<file path="config.mk">
export PLATFORM = asap7
export DESIGN_NAME = ch4_reg_len_flat
export DESIGN_NICKNAME = d
export VERILOG_FILES = /design/src/rtl/apu_pkg.sv /design/src/rtl/ch4_reg_len_if.sv /design/src/rtl/ch4_len_ctr.sv /design/src/rtl/ch4_reg_len.sv /design/src/flat_wrapper.sv
export SDC_FILE = /design/constraint.sdc
export NUM_CORES = 1
export LEC_CHECK = 0
export BUFFER_PORTS_ARGS = -buffer_cell BUFx2_ASAP7_75t_R
export CORE_UTILIZATION = 56
export CORNER = BC
export CTS_BUF_LIST = BUFx4_ASAP7_75t_R BUFx8_ASAP7_75t_R BUFx16f_ASAP7_75t_R
export DETAILED_ROUTE_END_ITERATION = 7
export GPL_TIMING_DRIVEN = 1
export PLACE_DENSITY = 0.86
export SETUP_SLACK_MARGIN = 50.0
export SYNTH_ARGS = -nofsm -noshare
export SYNTH_HDL_FRONTEND = slang
export SYNTH_SLANG_ARGS = --single-unit
</file>
<file path="constraint.sdc">
# times in ps, capacitances in fF
create_clock -name clk -period 270 [get_ports clk]
set_input_delay 40.5 -clock clk [delete_from_list [all_inputs] [get_ports clk]]
set_output_delay 40.5 -clock clk [all_outputs]
set_load 1 [all_outputs]
</file>
<file path="src/rtl/apu_pkg.sv">
// Shared APU definitions: channel 4 register selects and readback constants.
package apu_pkg;

    typedef enum logic [1:0] {
        CH4_NR41 = 2'd0,
        CH4_NR42 = 2'd1,
        CH4_NR43 = 2'd2,
        CH4_NR44 = 2'd3
    } ch4_reg_e;

    localparam logic [5:0] CH4_LEN_MAX  = 6'd63;
    localparam logic [7:0] NR44_RD_MASK = 8'hBF;

endpackage

</file>
<file path="src/rtl/ch4_reg_len_if.sv">
// CPU register bus between the APU decoder and the channel 4 register file.
interface ch4_reg_len_if;

    logic       reg_cs;
    logic [1:0] reg_sel;
    logic       cpu_wr;
    logic       cpu_rd;
    logic [7:0] cpu_din;
    logic [7:0] cpu_dout;
    logic       cpu_doe;

    modport master (
        output reg_cs, reg_sel, cpu_wr, cpu_rd, cpu_din,
        input  cpu_dout, cpu_doe
    );

    modport slave (
        input  reg_cs, reg_sel, cpu_wr, cpu_rd, cpu_din,
        output cpu_dout, cpu_doe
    );

endinterface

</file>
<file path="src/rtl/ch4_len_ctr.sv">
// Channel 4 length counter: counts len ticks up to wrap, then flags expiry in fugo_q.
module ch4_len_ctr
    import apu_pkg::*;
#(
    parameter int unsigned LEN_W = 6
) (
    input  logic             clk,
    input  logic             napu_reset,
    input  logic             clr,
    input  logic             load,
    input  logic [LEN_W-1:0] load_val,
    input  logic             trig,
    input  logic             tick,
    output logic             fugo_q
);

    logic [LEN_W-1:0] cnt_q;

    // Load beats trigger-reload beats tick; a tick colliding with a load is dropped.
    always_ff @(posedge clk) begin
        if (!napu_reset || clr) begin
            cnt_q  <= '0;
            fugo_q <= 1'b0;
        end else if (load) begin
            cnt_q  <= load_val;
            fugo_q <= 1'b0;
        end else if (trig && fugo_q) begin
            cnt_q  <= '0;
            fugo_q <= 1'b0;
        end else if (tick && !fugo_q) begin
            if (cnt_q == LEN_W'(CH4_LEN_MAX)) begin
                cnt_q  <= '0;
                fugo_q <= 1'b1;
            end else begin
                cnt_q <= cnt_q + 1'b1;
            end
        end
    end

endmodule

</file>
<file path="src/rtl/ch4_reg_len.sv">
// NR41-NR44 register file, trigger latch and length counter for noise channel 4.
// CH4_LEN_WRITE_WHILE_OFF_EN keeps the length counter live and writable while the APU is off.
module ch4_reg_len
    import apu_pkg::*;
#(
    parameter int unsigned LEN_W   = 6,
    parameter logic [7:0]  RD_FILL = 8'hFF
) (
    input  logic         clk,
    input  logic         napu_reset,
    input  logic         apu_en,
    ch4_reg_len_if.slave bus,
    input  logic         len_tick,
    input  logic         rst_ff23_d7,
    output logic [7:0]   ff21,
    output logic [7:0]   ff22,
    output logic         ff23_d6,
    output logic         ff23_d7,
    output logic         fugo_q
);

    ch4_reg_e sel;
    logic     wr, wr20, wr21, wr22, wr23;
    logic     len_load, len_clr;

    assign sel  = ch4_reg_e'(bus.reg_sel);
    assign wr   = bus.cpu_wr && bus.reg_cs;
    assign wr20 = wr && (sel == CH4_NR41);
    assign wr21 = wr && (sel == CH4_NR42) && apu_en;
    assign wr22 = wr && (sel == CH4_NR43) && apu_en;
    assign wr23 = wr && (sel == CH4_NR44) && apu_en;

`ifdef CH4_LEN_WRITE_WHILE_OFF_EN
    assign len_load = wr20;
    assign len_clr  = 1'b0;
`else
    assign len_load = wr20 && apu_en;
    assign len_clr  = !apu_en;
`endif

    always_ff @(posedge clk) begin
        if (!napu_reset || !apu_en) begin
            ff21    <= 8'h00;
            ff22    <= 8'h00;
            ff23_d6 <= 1'b0;
            ff23_d7 <= 1'b0;
        end else begin
            if (wr21) ff21 <= bus.cpu_din;
            if (wr22) ff22 <= bus.cpu_din;
            if (wr23) ff23_d6 <= bus.cpu_din[6];
            // A new trigger outranks the channel's acknowledge on the same edge.
            if (wr23 && bus.cpu_din[7]) begin
                ff23_d7 <= 1'b1;
            end else if (rst_ff23_d7) begin
                ff23_d7 <= 1'b0;
            end
        end
    end

    // Tick gating uses the registered enable, i.e. the value before a same-edge FF23 write.
    ch4_len_ctr #(
        .LEN_W (LEN_W)
    ) u_len_ctr (
        .clk        (clk),
        .napu_reset (napu_reset),
        .clr        (len_clr),
        .load       (len_load),
        .load_val   (bus.cpu_din[LEN_W-1:0]),
        .trig       (wr23 && bus.cpu_din[7]),
        .tick       (len_tick && ff23_d6),
        .fugo_q     (fugo_q)
    );

    assign bus.cpu_doe = bus.cpu_rd && bus.reg_cs;

    always_comb begin
        bus.cpu_dout = 8'h00;
        if (bus.cpu_doe) begin
            case (sel)
                CH4_NR41: bus.cpu_dout = RD_FILL;
                CH4_NR42: bus.cpu_dout = ff21;
                CH4_NR43: bus.cpu_dout = ff22;
                CH4_NR44: bus.cpu_dout = NR44_RD_MASK | {1'b0, ff23_d6, 6'b000000};
                default:  bus.cpu_dout = 8'h00;
            endcase
        end
    end

endmodule
</file>
<file path="src/flat_wrapper.sv">
// flat-port wrapper written by rule: the top's interface ports become plain ports
module ch4_reg_len_flat import apu_pkg::*;
#(
    parameter int unsigned LEN_W   = 6,
    parameter logic [7:0]  RD_FILL = 8'hFF
)
  (clk, napu_reset, apu_en, len_tick, rst_ff23_d7, ff21, ff22, ff23_d6, ff23_d7, fugo_q, bus_reg_cs, bus_reg_sel, bus_cpu_wr, bus_cpu_rd, bus_cpu_din, bus_cpu_dout, bus_cpu_doe);
  ch4_reg_len_if bus_i ();
  input  logic clk;
  input  logic napu_reset;
  input  logic apu_en;
  input  logic len_tick;
  input  logic rst_ff23_d7;
  output logic [7:0] ff21;
  output logic [7:0] ff22;
  output logic ff23_d6;
  output logic ff23_d7;
  output logic fugo_q;
  input wire logic [$bits(bus_i.reg_cs)-1:0] bus_reg_cs;
  input wire logic [$bits(bus_i.reg_sel)-1:0] bus_reg_sel;
  input wire logic [$bits(bus_i.cpu_wr)-1:0] bus_cpu_wr;
  input wire logic [$bits(bus_i.cpu_rd)-1:0] bus_cpu_rd;
  input wire logic [$bits(bus_i.cpu_din)-1:0] bus_cpu_din;
  output wire logic [$bits(bus_i.cpu_dout)-1:0] bus_cpu_dout;
  output wire logic [$bits(bus_i.cpu_doe)-1:0] bus_cpu_doe;
  assign bus_i.reg_cs = bus_reg_cs;
  assign bus_i.reg_sel = bus_reg_sel;
  assign bus_i.cpu_wr = bus_cpu_wr;
  assign bus_i.cpu_rd = bus_cpu_rd;
  assign bus_i.cpu_din = bus_cpu_din;
  assign bus_cpu_dout = bus_i.cpu_dout;
  assign bus_cpu_doe = bus_i.cpu_doe;
  ch4_reg_len #(.LEN_W(LEN_W), .RD_FILL(RD_FILL)) u_core (.clk(clk), .napu_reset(napu_reset), .apu_en(apu_en), .bus(bus_i), .len_tick(len_tick), .rst_ff23_d7(rst_ff23_d7), .ff21(ff21), .ff22(ff22), .ff23_d6(ff23_d6), .ff23_d7(ff23_d7), .fugo_q(fugo_q));
endmodule
</file>
* Yosys cells after proc, flatten, opt, wreduce, memory -nomap -nowiden
Index checks and enable logic that the tools add are counted.
Word-level totals: register bits 25, logic and storage cells 42
Operators by class: add/sub/neg operators 1, equal/unequal tests 4, multiplexer cells 8, reductions and logical operators 23
Operators with widths (number):
- 8-bit one-hot mux with 4 select lines | 1
- 6-bit two-way mux | 4
- 1-bit logical AND | 14
- 8-bit two-way mux | 1
- 6-bit by 1-bit adder with 6-bit output, second input constant | 1
- 6-bit == test, second input constant | 1
- 2-bit == test, second input constant | 2
- 1-bit logical NOT | 3
- 3-bit nonzero test | 1
- 3-bit OR reduction | 1
- 2-bit by 1-bit == test with 1-bit output, second input constant | 1
- 2-bit logical NOT | 1
- 1-bit two-way mux | 2
- 2-bit AND reduction | 1
- 2-bit nonzero test | 1
- 1-bit logical OR | 1

* Depth between registers and ports, before layout
Gate-level depths: netlist (run 1).
depth in word-level cells 7, gate-level depth with buffers 6

* Cells and area by module
Synthesis (run 1) repeated with hierarchy kept, for this count alone.
Unflattened totals: cell total of the unflattened synthesis 164, area, all modules 20.747 µm²
By module, submodules not included:
- ch4_reg_len | times used 1, cells each 107, area an instance 13.968 µm², sequential area each 5.249 µm²
- ch4_len_ctr | times used 1, cells each 57, area an instance 6.780 µm², sequential area each 2.041 µm²

* Worst setup path after synthesis (run 1)
Ideal clock, no wire load.
path kind input -> register, start input apu_en, end register u_core.u_len_ctr.cnt_q[0], setup time 15.4 ps, arrival time 155.1 ps, slack 99.5 ps, stages on the path 5, path through AND5x1 AND3x4 OR2x2 OR3x1 AND4x2
Between the ends: word-level cells in the longest chain between the ends 5, elaborated cells between the ends (all ways) 9
RTL lines:
- start: declaration | RTL line flat_wrapper.sv:11 | input logic apu_en;
- 1-bit logical AND | RTL line ch4_reg_len.sv:31 | assign wr23 = wr && (sel == CH4_NR44) && apu_en;
- 1-bit logical AND | RTL line ch4_reg_len.sv:69 | .trig (wr23 && bus.cpu_din[7]),
- 1-bit logical AND | RTL line ch4_len_ctr.sv:27 | end else if (trig && fugo_q) begin
- 6-bit two-way mux | RTL line ch4_len_ctr.sv:27
- 6-bit two-way mux | RTL line ch4_len_ctr.sv:24 | end else if (load) begin
- end signal: assignment | RTL line ch4_len_ctr.sv:25 | cnt_q <= load_val;
- end signal: assignment | RTL line ch4_len_ctr.sv:35 | cnt_q <= cnt_q + 1'b1;
- end: declaration | RTL line ch4_len_ctr.sv:17 | logic [LEN_W-1:0] cnt_q;
Several ways; a longest one is shown, not always the timed one. A chain may end at the register's enable or synchronous reset.

* Final worst setup path (run 1)
start register u_core.ff23_d6, end output bus_cpu_dout[6]
Between the ends: word-level cells in the longest chain between the ends 2
RTL lines:
- start: declaration | RTL line ch4_reg_len.sv:17 | output logic ff23_d6,
- start signal: assignment | RTL line ch4_reg_len.sv:50 | if (wr23) ff23_d6 <= bus.cpu_din[6];
- 8-bit one-hot mux with 4 select lines | RTL line ch4_reg_len.sv:79 | case (sel)
- 8-bit two-way mux | RTL line ch4_reg_len.sv:78 | if (bus.cpu_doe) begin
- end: declaration | RTL line flat_wrapper.sv:24 | output wire logic [$bits(bus_i.cpu_dout)-1:0] bus_cpu_dout;
Every way passes these cells.

==> Implementation_results.wiki, run 1 <==
{| class="wikitable"
! Metric !! Value
|-
| Result of the run || completed
|-
| Antenna cell count || 0
|-
| Last weighted congestion value of the routability-driven placer || 0.4838
|-
| Part of the total power dissipated in sequential elements || 0.507
|-
| R2R cell count || 5
|-
| Number of distinct library cells after synthesis || 26
|-
| Final non-filler cell area || 24.03 sq um
|-
| Top cells by area, synth || DFFHQNx1_ASAP7_75t_R 38%, OA211x2_ASAP7_75t_R 13%, AO21x1_ASAP7_75t_R 9.0%
|-
| Total routing usage reported by global routing || 0.08180
|-
| Critical Path Stages || 5
|-
| Data arrival time of the critical path || 167 ps
|-
| Power density cells || 11590 mW/mm^2
|-
| Floorplan core area || 33.07 sq um
|-
| Count of standard-cell rows || 21
|-
| Total standard cell area after synthesis || 19.41 sq um
|-
| Routed Wire Length || 404 um
|-
| Register-to-register path setup slack || 109 ps
|-
| Largest vdd supply drop || 7725 uV
|-
| Rel. slew slack || 0.8239
|-
| Clock period minus final worst setup slack || 207.4 ps
|-
| # clock sinks || 25
|-
| Clk Latency, worst-skew pair || 41 ps
|-
| Width of the die || 7.886 um
|-
| Fin crit share || 0.7683
|-
| Vias in the first global route || 1547
|-
| Post-cts resize count || 0
|-
| Count of endpoints failing setup in the final report || 0
|-
| Maximum number of pins on one net before global-route repair || 26
|-
| Clk buf depth || 2
|-
| Flop and latch count out of synthesis || 25
|-
| Yosys top cell area share || 0.3757
|-
| Crit-path slowest cell || DFFHQNx1_ASAP7_75t_R
|-
| CP max FO || 5
|-
| TritonCTS clock tree || built
|-
| Root buffer cell || BUFx4_ASAP7_75t_R
|-
| Type of element capturing the critical path || output pin
|-
| Leakage || 0.01579 uW
|-
| Kind of cell adding the most delay to the critical path || flip-flops
|-
| Switching share of power || 0.2269
|-
| Die Footprint || 62.19 sq um
|-
| Tightest Hold Check Type || input pin to flip-flop
|-
| Detail Route Antenna Nets || 0
|-
| I/O pin total || 46
|-
| Transition time at the pin with the least slew margin || 56.35 ps
|-
| Leading register cell type out of synthesis || DFFHQNx1_ASAP7_75t_R
|-
| Post-Place Setup Slack || 70.55 ps
|-
| DR vias/cell || 6.535
|-
| Area Growth Syn to Fin || 23.82%
|-
| Half-perimeter wire length after placement || 315.2 um
|-
| FFs w/ async S/R, synth || 0
|-
| Cell-by-cell listing of the critical path || AND2x2 -> AO21x1 -> AO221x1 -> INVx1 -> BUFx2
|-
| Worst reg2reg path startpoint || u_core.u_len_ctr.fugo_q
|-
| Worst-case setup margin in the final layout || 62.56 ps
|-
| Overflow after GRT || 0
|-
| Global-route wire length before repair || 642 um
|-
| Number of nets in the layout || 222
|-
| Sum of negative setup slack || 0 ps
|-
| Proportion of synthesized chip area in sequential cells || 0.3757
|-
| Synthesized area divided by synthesized cell count || 0.1213 sq um
|-
| Routed via count || 1601
|-
| Port bufs || 45
|-
| Startpoint of the tightest hold check path || bus_cpu_din[1]
|-
| Number of maximum-capacitance violations || 0
|-
| Reg-to-Reg End || u_core.u_len_ctr.fugo_q
|-
| Depth of the CTS H-tree || 1
|-
| Pint || 215.2 uW
|-
| Startpoint-to-endpoint class of the critical path || flip-flop to output pin
|-
| Post-DP Area || 23.40 sq um
|-
| Routed WL per cell || 1.649 um
|-
| Die height || 7.886 um
|-
| Final-layout worst hold slack || 19.61 ps
|-
| Cells after synthesis || 160
|-
| Drc violations || 0
|-
| Number of violations reported at the end of detailed-routing iteration 0 || 44
|-
| Net Switching || 63.17 uW
|-
| Final Max Slew Viols || 0
|-
| Net count after synthesis || 178
|-
| Worst setup skew after layout || 2.421 ps
|-
| Utilization after layout || 0.7266
|-
| Clock slew seen by the registers of the worst setup and hold paths || 21 ps
|-
| Cell with the most instances after synthesis || INVx1_ASAP7_75t_R
|-
| Filler instances || 177
|-
| Number of stages on the worst hold path || 2
|-
| Crit path buf inv count || 2
|-
| Most frequent cells after synthesis || 36 x INVx1_ASAP7_75t_R, 25 x DFFHQNx1_ASAP7_75t_R, 21 x OA211x2_ASAP7_75t_R, 20 x AO21x1_ASAP7_75t_R, 8 x AO221x1_ASAP7_75t_R
|-
| Fmax || 4821 MHz
|-
| Final-report hold violation count || 0
|-
| Leading area contributor after synthesis || DFFHQNx1_ASAP7_75t_R
|-
| Category of the worst setup path launch point || flip-flop
|-
| Required time reported for the critical path endpoint || 230 ps
|-
| Slowest Stage Delay on Critical Path || 49 ps
|-
| Total clock buffers created by CTS || 3
|-
| Comb power frac || 0.115
|-
| Count of TritonRoute iterations in the first routing pass || 3
|-
| Worst hold path endpoint || u_core.ff22[1]
|-
| Starting density of the core || 0.5869
|-
| Yosys warns || 1
|-
| Number of setup buffers added after CTS || 0
|-
| Quantity of hold-fixing buffers added after cts || 0
|-
| Share of cells above drive strength 1 || 0.4286
|-
| Unrepaired setup endpoints after global routing || no
|-
| Clock group share of total power || 0.378
|}
power groups by stage:
stage,registers [uW],clock network [uW],logic [uW]
final,141,105,32.1
after global routing,141,110,33.4
after CTS,141,106,32.1
after detailed placement,147,0,31.9
after global placement,147,0,31.6
after floorplan,147,0,20.3
kinds of logic after synthesis:
| family | share of synthesized area |
|---|---|
| AO/OA/AOI/OAI | 0.3133 |
| buffers and inverters | 0.1104 |
| XOR/XNOR | 0.02479 |
| AND/OR/NAND/NOR | 0.1758 |
| flip-flops | 0.3757 |
worst max path at each step:
stage | start | endpoint | slack, ps
floorplan | apu_en | u_core.u_len_ctr.cnt_q[0] | 100
global placement | bus_reg_cs | u_core.u_len_ctr.cnt_q[0] | 73
detailed placement | bus_reg_cs | u_core.u_len_ctr.cnt_q[0] | 71
CTS | u_core.ff23_d6 | bus_cpu_dout[6] | 62
global route | u_core.ff23_d6 | bus_cpu_dout[6] | 58
finish | u_core.ff23_d6 | bus_cpu_dout[6] | 63
sequential cells by signal (all words and copies together), names as in the netlist:
name                     flops
u_core.ff21                  8
u_core.ff23_d6               1
u_core.u_len_ctr.fugo_q      1
u_core.ff23_d7               1
u_core.u_len_ctr.cnt_q       6
u_core.ff22                  8
cell usage in the layout (no fill, tap or decap), types with 2 or more instances in the layout:
cell and count:
AND2x2_ASAP7_75t_R 6, AND3x1_ASAP7_75t_R 3, AND3x4_ASAP7_75t_R 2, AO21x1_ASAP7_75t_R 20, AO221x1_ASAP7_75t_R 8, AO22x1_ASAP7_75t_R 2
BUFx2_ASAP7_75t_R 45, BUFx4_ASAP7_75t_R 3, DFFHQNx1_ASAP7_75t_R 25, INVx1_ASAP7_75t_R 36, NAND2x1_ASAP7_75t_R 7, OA211x2_ASAP7_75t_R 21
OAI21x1_ASAP7_75t_R 2, OR3x1_ASAP7_75t_R 6, OR4x1_ASAP7_75t_R 3, XNOR2x2_ASAP7_75t_R 3
worst reg2reg max path: stages (launching register included):
cell and delay (ps):
DFFHQNx1_ASAP7_75t_R 48, INVx2_ASAP7_75t_R 14, OR3x1_ASAP7_75t_R 32, OR4x1_ASAP7_75t_R 33, NAND2x1_ASAP7_75t_R 10, AND3x1_ASAP7_75t_R 19
through the flow:
stage	instances	power (uW)
floorplan	160	166.9
global placement	241	178.3
detailed placement	241	178.7
CTS	245	279.0
global route	245	284.2
finish	245	278.4
layer usage:
layer | wire length (um) | track usage | share of wire
M7 | 0 | 0 | 0
M3 | 195 | 0.1718 | 0.48
M2 | 128 | 0.1631 | 0.32
M6 | 0 | 0 | 0
M5 | 31 | 0.03818 | 0.077
M4 | 48 | 0.02639 | 0.12
layout make-up:
type / count / area (sq um) / share of cell area
multi-input combinational: 92 / 9.973 / 0.4150
sequential: 25 / 7.290 / 0.3034
timing repair buffer: 45 / 3.281 / 0.1365
inverter: 37 / 1.633 / 0.06796
tap: 42 / 1.225 / 0.05097
clock buffer: 4 / 0.6269 / 0.02609
Note: power is estimated with default switching activity, not from simulation.
==> run 2, diff against run 1 <==
- CORE_UTILIZATION: 56 -> 47
- PLACE_DENSITY: 0.86 -> 0.77
- clock period: 270 -> 190 ps (I/O delays scaled with it)
==> Implementation_results.wiki, run 2 (synthesis gave the netlist of run 1 again) <==
{| class="wikitable"
! Metric !! Value
|-
| Area Growth Syn to Fin || 37.49% (was 23.82%)
|-
| Last weighted congestion value of the routability-driven placer || 0.4940 (was 0.4838)
|-
| Filler instances || 199 (was 177)
|-
| Type of element capturing the critical path || output pin (unchanged)
|-
| Leakage || 0.01949 uW (was 0.01579 uW)
|-
| Depth of the CTS H-tree || 1 (unchanged)
|-
| Post-DP Area || 23.88 sq um (was 23.40 sq um)
|-
| Quantity of hold-fixing buffers added after cts || 0 (unchanged)
|-
| Largest vdd supply drop || 4924 uV (was 7725 uV)
|-
| Most used cells in the layout excluding fill and tap cells || 35 x BUFx2_ASAP7_75t_R, 33 x INVx1_ASAP7_75t_R, 27 x BUFx3_ASAP7_75t_R, 25 x DFFHQNx1_ASAP7_75t_R, 21 x OA211x2_ASAP7_75t_R (was 45 x BUFx2_ASAP7_75t_R, 36 x INVx1_ASAP7_75t_R, 25 x DFFHQNx1_ASAP7_75t_R, 21 x OA211x2_ASAP7_75t_R, 20 x AO21x1_ASAP7_75t_R)
|-
| Half-perimeter wire length after placement || 331.7 um (was 315.2 um)
|-
| Required time reported for the critical path endpoint || 162 ps (was 230 ps)
|-
| Port bufs || 45 (unchanged)
|-
| Clk buf depth || 2 (unchanged)
|-
| Final Max Slew Viols || 0 (unchanged)
|-
| Global-route wire length before repair || 709 um (was 642 um)
|-
| Crit path buf inv count || 2 (unchanged)
|-
| DR vias/cell || 6.270 (was 6.535)
|-
| R2R cell count || 6 (was 5)
|-
| Number of violations reported at the end of detailed-routing iteration 0 || 37 (was 44)
|-
| Root buffer cell || BUFx4_ASAP7_75t_R (unchanged)
|-
| Unrepaired setup endpoints after global routing || yes (was no)
|-
| Data arrival time of the critical path || 154 ps (was 167 ps)
|-
| Die Footprint || 70.98 sq um (was 62.19 sq um)
|-
| Count of standard-cell rows || 23 (was 21)
|-
| Combined area of the multi-input logic cells || 10.59 sq um (was 9.973 sq um)
|-
| Category of the worst setup path launch point || flip-flop (unchanged)
|-
| Power density cells || 13680 mW/mm^2 (was 11590 mW/mm^2)
|-
| Result of the run || completed (unchanged)
|-
| Total clock buffers created by CTS || 3 (unchanged)
|-
| Final non-filler cell area || 26.68 sq um (was 24.03 sq um)
|-
| Total routing usage reported by global routing || 0.07939 (was 0.08180)
|-
| Share of cells above drive strength 1 || 0.5089 (was 0.4286)
|-
| TritonCTS clock tree || built (unchanged)
|-
| Most frequent standard cell in the layout excluding fill and tap cells || BUFx2_ASAP7_75t_R (unchanged)
|-
| Vias in the first global route || 1628 (was 1547)
|-
| Routed via count || 1693 (was 1601)
|-
| Fin crit share || 0.9594
|-
| Kind of cell adding the most delay to the critical path || flip-flops (unchanged)
|-
| Number of stages on the worst hold path || 2 (unchanged)
|-
| Clock slew seen by the registers of the worst setup and hold paths || 19 ps (was 21 ps)
|-
| Detail Route Antenna Nets || 0 (unchanged)
|-
| Startpoint-to-endpoint class of the critical path || flip-flop to output pin (unchanged)
|-
| Drc violations || 0 (unchanged)
|-
| Worst hold path endpoint || u_core.ff21[4] (was u_core.ff22[1])
|-
| I/O pin total || 46 (unchanged)
|-
| Count of TritonRoute iterations in the first routing pass || 3 (unchanged)
|-
| Worst reg2reg path startpoint || u_core.ff23_d6 (was u_core.u_len_ctr.fugo_q)
|-
| CP max FO || 2 (was 5)
|-
| Tightest Hold Check Type || input pin to flip-flop (unchanged)
|-
| Top flop regs || u_core.ff21: 8 flops, u_core.ff22: 8 flops, u_core.u_len_ctr.cnt_q: 6 flops (unchanged)
|-
| Die height || 8.425 um (was 7.886 um)
|-
| Antenna cell count || 0 (unchanged)
|-
| Clk Latency, worst-skew pair || 40 ps (was 41 ps)
|-
| Register-to-register path setup slack || 26 ps (was 109 ps)
|-
| Transition time at the pin with the least slew margin || 53.35 ps (was 56.35 ps)
|-
| Sum of negative setup slack || 0 ps (unchanged)
|-
| # clock sinks || 25 (unchanged)
|-
| Overflow after GRT || 0 (unchanged)
|-
| Worst setup skew after layout || 1.610 ps (was 2.421 ps)
|-
| Slowest Stage Delay on Critical Path || 40 ps (was 49 ps)
|-
| Number of nets in the layout || 243 (was 222)
|-
| Routed Wire Length || 455 um (was 404 um)
|-
| Routed WL per cell || 1.685 um (was 1.649 um)
|-
| Rel. slew slack || 0.8333 (was 0.8239)
|-
| Starting density of the core || 0.4904 (was 0.5869)
|-
| Count of endpoints failing setup in the final report || 0 (unchanged)
|-
| Width of the die || 8.425 um (was 7.886 um)
|-
| Maximum number of pins on one net before global-route repair || 26 (unchanged)
|-
| Number of maximum-capacitance violations || 0 (unchanged)
|-
| Crit-path slowest cell || DFFHQNx1_ASAP7_75t_R (unchanged)
|-
| Startpoint of the tightest hold check path || bus_cpu_din[4] (was bus_cpu_din[1])
|-
| Reg-to-Reg End || u_core.u_len_ctr.fugo_q (unchanged)
|-
| Final-report hold violation count || 0 (unchanged)
|-
| Floorplan core area || 39.57 sq um (was 33.07 sq um)
|-
| Clock period minus final worst setup slack || 182.3 ps
|-
| Cell-by-cell listing of the critical path || AND2x2 -> AO21x1 -> AO221x1 -> INVx1 -> BUFx3 (was AND2x2 -> AO21x1 -> AO221x1 -> INVx1 -> BUFx2)
|-
| Fmax || 5486 MHz
|-
| Area taken by flip-flops and latches || 7.290 sq um (unchanged)
|}
-- run 2: cell count changes in the layout (fill, tap and decap cells not counted), sizes merged --
cell  change
BUF      +20
AND2      +1
-- run 2: routing by layer --
| metal | track usage | routed length, um | up-vias |
|---|---|---|---|
| M7 | 0 | 0 | - |
| M2 | 0.1613 | 152 | 863 |
| M5 | 0.03277 | 28 | 0 |
| M4 | 0.02581 | 49 | 28 |
| M1 | - | - | 687 |
| M6 | 0 | 0 | 0 |
| M3 | 0.1672 | 225 | 115 |
-- run 2: worst max path at each step --
| stage | startpoint | endpoint | slack, ps | cells after the start |
|---|---|---|---|---|
| after floorplan | u_core.u_len_ctr.fugo_q | u_core.u_len_ctr.fugo_q | 35 | 5 |
| after global placement | bus_reg_cs | u_core.u_len_ctr.cnt_q[0] | 17 | 6 |
| after detailed placement | bus_reg_cs | u_core.u_len_ctr.cnt_q[0] | 16 | 6 |
| after CTS | u_core.ff23_d6 | bus_cpu_dout[6] | 9 | 5 |
| after global routing | u_core.ff23_d6 | bus_cpu_dout[6] | 4 | 5 |
| final | u_core.ff23_d6 | bus_cpu_dout[6] | 8 | 5 |
-- run 2: metrics by stage --
step	util	hold WS (ps)	setup WS [ps]	cells	total power, uW
finish	0.6743	9.335	7.710	270	365.1
global placement	0.6035	49.81	16.90	246	255.1
detailed placement	0.6035	51.50	16.32	246	255.8
floorplan	-	39.58	34.71	160	237.5
global route	0.6743	7.873	3.595	270	373.3
CTS	0.6496	9.327	8.915	262	363.1
-- run 2: cell type report --
type | instances | area share
clock buffers | 4 | 0.01530
inverters | 37 | 0.06393
multi-input cells | 93 | 0.3967
flip-flops and latches | 25 | 0.2732
well taps | 46 | 0.05027
repair buffers | 65 | 0.2005
-- run 2: timing repair --
| action | in CTS | in global routing |
|---|---|---|
| setup endpoints to repair | 17 | 17 |
| pin swaps | 15 | 14 |
| cloned | 0 | 1 |
| setup buffers | 12 | 7 |
| gates resized for setup | 8 | 14 |
| endpoints found under the hold margin | 0 | 0 |
-- run 2: power by group --
part	total, uW	switching [uW]	internal, uW
clock	110	59.3	50.6
combinational	54.8	27.6	27.2
sequential	200	0.931	199
==> run 3, diff against run 2 <==
- ABC_AREA: default -> 1
- CORE_UTILIZATION: 47 -> 48
- MAX_ROUTING_LAYER: default -> M5
==> Implementation_results.wiki, run 3 <==
{| class="wikitable"
! Metric !! Value
|-
| Clock period minus final worst setup slack || 169.1 ps (was 182.3 ps)
|-
| Routed WL per cell || 1.502 um (was 1.685 um)
|-
| Antenna cell count || 0 (unchanged)
|-
| Flop and latch count out of synthesis || 25 (unchanged)
|-
| Count of standard-cell rows || 24 (was 23)
|-
| Wire length on M4 || 38 um (was 49 um)
|-
| Routed Wire Length || 449 um (was 455 um)
|-
| Most frequent standard cell in the layout excluding fill and tap cells || BUFx3_ASAP7_75t_R (was BUFx2_ASAP7_75t_R)
|-
| Number of distinct library cells after synthesis || 23 (was 26)
|-
| Worst setup skew after layout || 2.156 ps (was 1.610 ps)
|-
| Starting density of the core || 0.5010 (was 0.4904)
|-
| Final Max Slew Viols || 0 (unchanged)
|-
| Cells after synthesis || 179 (was 160)
|-
| DR vias/cell || 5.826 (was 6.270)
|-
| Most frequent cells after synthesis || 32 x INVx1_ASAP7_75t_R, 32 x NAND2x1_ASAP7_75t_R, 25 x DFFHQNx1_ASAP7_75t_R, 23 x OA211x2_ASAP7_75t_R, 13 x NOR2x1_ASAP7_75t_R (was 36 x INVx1_ASAP7_75t_R, 25 x DFFHQNx1_ASAP7_75t_R, 21 x OA211x2_ASAP7_75t_R, 20 x AO21x1_ASAP7_75t_R, 8 x AO221x1_ASAP7_75t_R)
|-
| Proportion of synthesized chip area in sequential cells || 0.3353 (was 0.3757)
|-
| Net count after synthesis || 197 (was 178)
|-
| Die Footprint || 76.20 sq um (was 70.98 sq um)
|-
| Power density cells || 12380 mW/mm^2 (was 13680 mW/mm^2)
|-
| Overflow after GRT || 0 (unchanged)
|-
| Filler instances || 223 (was 199)
|-
| Number of stages on the worst hold path || 3 (was 2)
|-
| Clk Latency, worst-skew pair || 40 ps (about the same)
|-
| Fmax || 5914 MHz (was 5486 MHz)
|-
| Type of element capturing the critical path || output pin (unchanged)
|-
| Last weighted congestion value of the routability-driven placer || 0.5238 (was 0.4940)
|-
| Clock slew seen by the registers of the worst setup and hold paths || 20 ps (was 19 ps)
|-
| Maximum number of pins on one net before global-route repair || 26 (unchanged)
|-
| Data arrival time of the critical path || 141 ps (was 154 ps)
|-
| Total standard cell area after synthesis || 21.74 sq um (was 19.41 sq um)
|-
| Port bufs || 45 (unchanged)
|-
| Root buffer cell || BUFx4_ASAP7_75t_R (unchanged)
|-
| Clk buf depth || 2 (unchanged)
|-
| Number of nets in the layout || 270 (was 243)
|-
| # clock sinks || 25 (unchanged)
|-
| Rel. slew slack || 0.7676 (was 0.8333)
|-
| Tightest Hold Check Type || input pin to flip-flop (unchanged)
|-
| Largest vdd supply drop || 3309 uV (was 4924 uV)
|-
| Yosys warns || 1 (unchanged)
|-
| Startpoint-to-endpoint class of the critical path || flip-flop to output pin (unchanged)
|-
| Number of violations reported at the end of detailed-routing iteration 0 || 46 (was 37)
|-
| FFs w/ async S/R, synth || 0 (unchanged)
|-
| Result of the run || completed (unchanged)
|-
| TritonCTS clock tree || built (unchanged)
|-
| Width of the die || 8.729 um (was 8.425 um)
|-
| Half-perimeter wire length after placement || 321.7 um (was 331.7 um)
|-
| Routed wire length on M3 || 216 um (was 225 um)
|-
| Floorplan core area || 43.39 sq um (was 39.57 sq um)
|-
| Vias in the first global route || 1654 (was 1628)
|-
| Number of maximum-capacitance violations || 0 (unchanged)
|-
| Fin crit share || 0.8899 (was 0.9594)
|-
| Synthesized area divided by synthesized cell count || 0.1214 sq um (was 0.1213 sq um)
|-
| Sum of negative setup slack || 0 ps (unchanged)
|-
| Most used cells in the layout excluding fill and tap cells || 43 x BUFx3_ASAP7_75t_R, 32 x NAND2x1_ASAP7_75t_R, 29 x BUFx2_ASAP7_75t_R, 25 x DFFHQNx1_ASAP7_75t_R, 23 x OA211x2_ASAP7_75t_R (was 35 x BUFx2_ASAP7_75t_R, 33 x INVx1_ASAP7_75t_R, 27 x BUFx3_ASAP7_75t_R, 25 x DFFHQNx1_ASAP7_75t_R, 21 x OA211x2_ASAP7_75t_R)
|-
| Top flop regs || u_core.ff21: 8 flops, u_core.ff22: 8 flops, u_core.u_len_ctr.cnt_q: 6 flops (unchanged)
|-
| I/O pin total || 46 (unchanged)
|-
| Quantity of hold-fixing buffers added after cts || 0 (unchanged)
|-
| Leading register cell type out of synthesis || DFFHQNx1_ASAP7_75t_R (unchanged)
|-
| Unrepaired setup endpoints after global routing || yes (unchanged)
|-
| Die height || 8.729 um (was 8.425 um)
|-
| Yosys top cell area share || 0.3353 (was 0.3757)
|-
| Transition time at the pin with the least slew margin || 74.35 ps (was 53.35 ps)
|-
| Count of endpoints failing setup in the final report || 0 (unchanged)
|-
| Utilization after layout || 0.6858 (was 0.6743)
|-
| Leakage || 0.02200 uW (was 0.01949 uW)
|-
| Drc violations || 0 (unchanged)
|-
| Total routing usage reported by global routing || 0.09223 (was 0.07939)
|-
| Share of cells above drive strength 1 || 0.5618 (was 0.5089)
|-
| Category of the worst setup path launch point || flip-flop (unchanged)
|-
| Routed via count || 1742 (was 1693)
|-
| Detail Route Antenna Nets || 0 (unchanged)
|-
| Required time reported for the critical path endpoint || 162 ps (about the same)
|-
| Register-to-register path setup slack || 44 ps (was 26 ps)
|-
| CP max FO || 2 (unchanged)
|-
| Count of TritonRoute iterations in the first routing pass || 2 (was 3)
|-
| Depth of the CTS H-tree || 1 (unchanged)
|-
| Final-report hold violation count || 0 (unchanged)
|-
| Global-route wire length before repair || 717 um (was 709 um)
|-
| Area Growth Syn to Fin || 36.89% (was 37.49%)
|-
| R2R cell count || 7 (was 6)
|-
| Total clock buffers created by CTS || 3 (unchanged)
|-
| Top cells by area, synth || DFFHQNx1_ASAP7_75t_R 34%, NAND2x1_ASAP7_75t_R 13%, OA211x2_ASAP7_75t_R 12% (was DFFHQNx1_ASAP7_75t_R 38%, OA211x2_ASAP7_75t_R 13%, AO21x1_ASAP7_75t_R 9.0%)
|-
| DRT M2 WL || 169 um (was 152 um)
|-
| Leading area contributor after synthesis || DFFHQNx1_ASAP7_75t_R (unchanged)
|}
==> run 3: cell count changes after synthesis, moves of 4 or more <==
| cell | previous run | this run |
|---|---|---|
| NOR2x2_ASAP7_75t_R | 1 | 5 |
| NOR2x1_ASAP7_75t_R | 1 | 13 |
| INVx1_ASAP7_75t_R | 36 | 32 |
| AO21x1_ASAP7_75t_R | 20 | 2 |
| OR3x1_ASAP7_75t_R | 6 | 0 |
| AO221x1_ASAP7_75t_R | 8 | 0 |
| OAI21x1_ASAP7_75t_R | 2 | 11 |
| NAND2x1_ASAP7_75t_R | 7 | 32 |
==> run 3: cells by family after synthesis <==
logic type	Yosys count	synth area share
simple gates	68	0.3146
flops	25	0.3353
buf+inv	37	0.08249
compound gates	45	0.2381
xor+xnor	4	0.02951
==> run 3: through the flow <==
| step | power (uW) | worst slack [ps] | cells | instance area [sq um] | hold WS [ps] |
|---|---|---|---|---|---|
| 2_1_floorplan | 240.8 | 32.44 | 179 | 22.02 | 33.19 |
| 3_3_place_gp | 260.9 | 15.58 | 270 | 26.49 | 50.65 |
| 3_5_place_dp | 261.1 | 13.68 | 270 | 26.49 | 50.86 |
| 4_1_cts | 368.8 | 19.21 | 285 | 28.17 | 5.660 |
| 5_1_grt | 376.2 | 17.80 | 299 | 29.76 | 6.268 |
| 6_report | 368.5 | 20.92 | 299 | 29.76 | 5.934 |
==> run 3: path summary, 6_finish.rpt <==
path	start	end
setup reg to reg	u_core.u_len_ctr.cnt_q[1]	u_core.u_len_ctr.cnt_q[2]
hold / removal	rst_ff23_d7	u_core.ff23_d7
setup / recovery	u_core.ff22[6]	bus_cpu_dout[6]
hold reg to reg	u_core.ff23_d7	u_core.ff23_d7
==> run 3: layout make-up <==
cell class | instances | area (sq um) | area share
tap | 48 | 1.400 | 0.04704
sequential | 25 | 7.290 | 0.2450
multi-input combinational | 117 | 13.08 | 0.4395
inverter | 33 | 1.706 | 0.05732
timing repair buffer | 72 | 5.876 | 0.1975
clock buffer | 4 | 0.4082 | 0.01372
==> run 3: critical path, cell delays in order, from the launching register on <==
cell and delay (ps):
DFFHQNx1_ASAP7_75t_R 43, INVx1_ASAP7_75t_R 10, AO22x1_ASAP7_75t_R 19, OA21x2_ASAP7_75t_R 17, BUFx3_ASAP7_75t_R 12
==> run 3: power breakdown <==
part	total, uW	internal, uW	leakage, uW	switching, uW
sequential	201	199	0.00412	1.11
clock	111	50.6	0.000304	60.3
combinational	57.0	25.9	0.0176	31.1
==> run 3: routing by layer <==
| layer | part of all wire | GRT usage | vias to the layer above |
|---|---|---|---|
| M2 | 0.38 | 0.1524 | 904 |
| M6 | 0 | - | 0 |
| M4 | 0.085 | 0.02091 | 36 |
| M1 | - | - | 721 |
| M3 | 0.48 | 0.1401 | 81 |
| M5 | 0.053 | 0.03199 | 0 |
| M7 | 0 | - | - |
==> run 3: what timing repair did <==
| action | 4_1_cts | 5_1_grt |
|---|---|---|
| setup endpoints to repair | 16 | 26 |
| pin swaps | 20 | 14 |
| resized for setup | 15 | 17 |
| setup buffers | 11 | 14 |
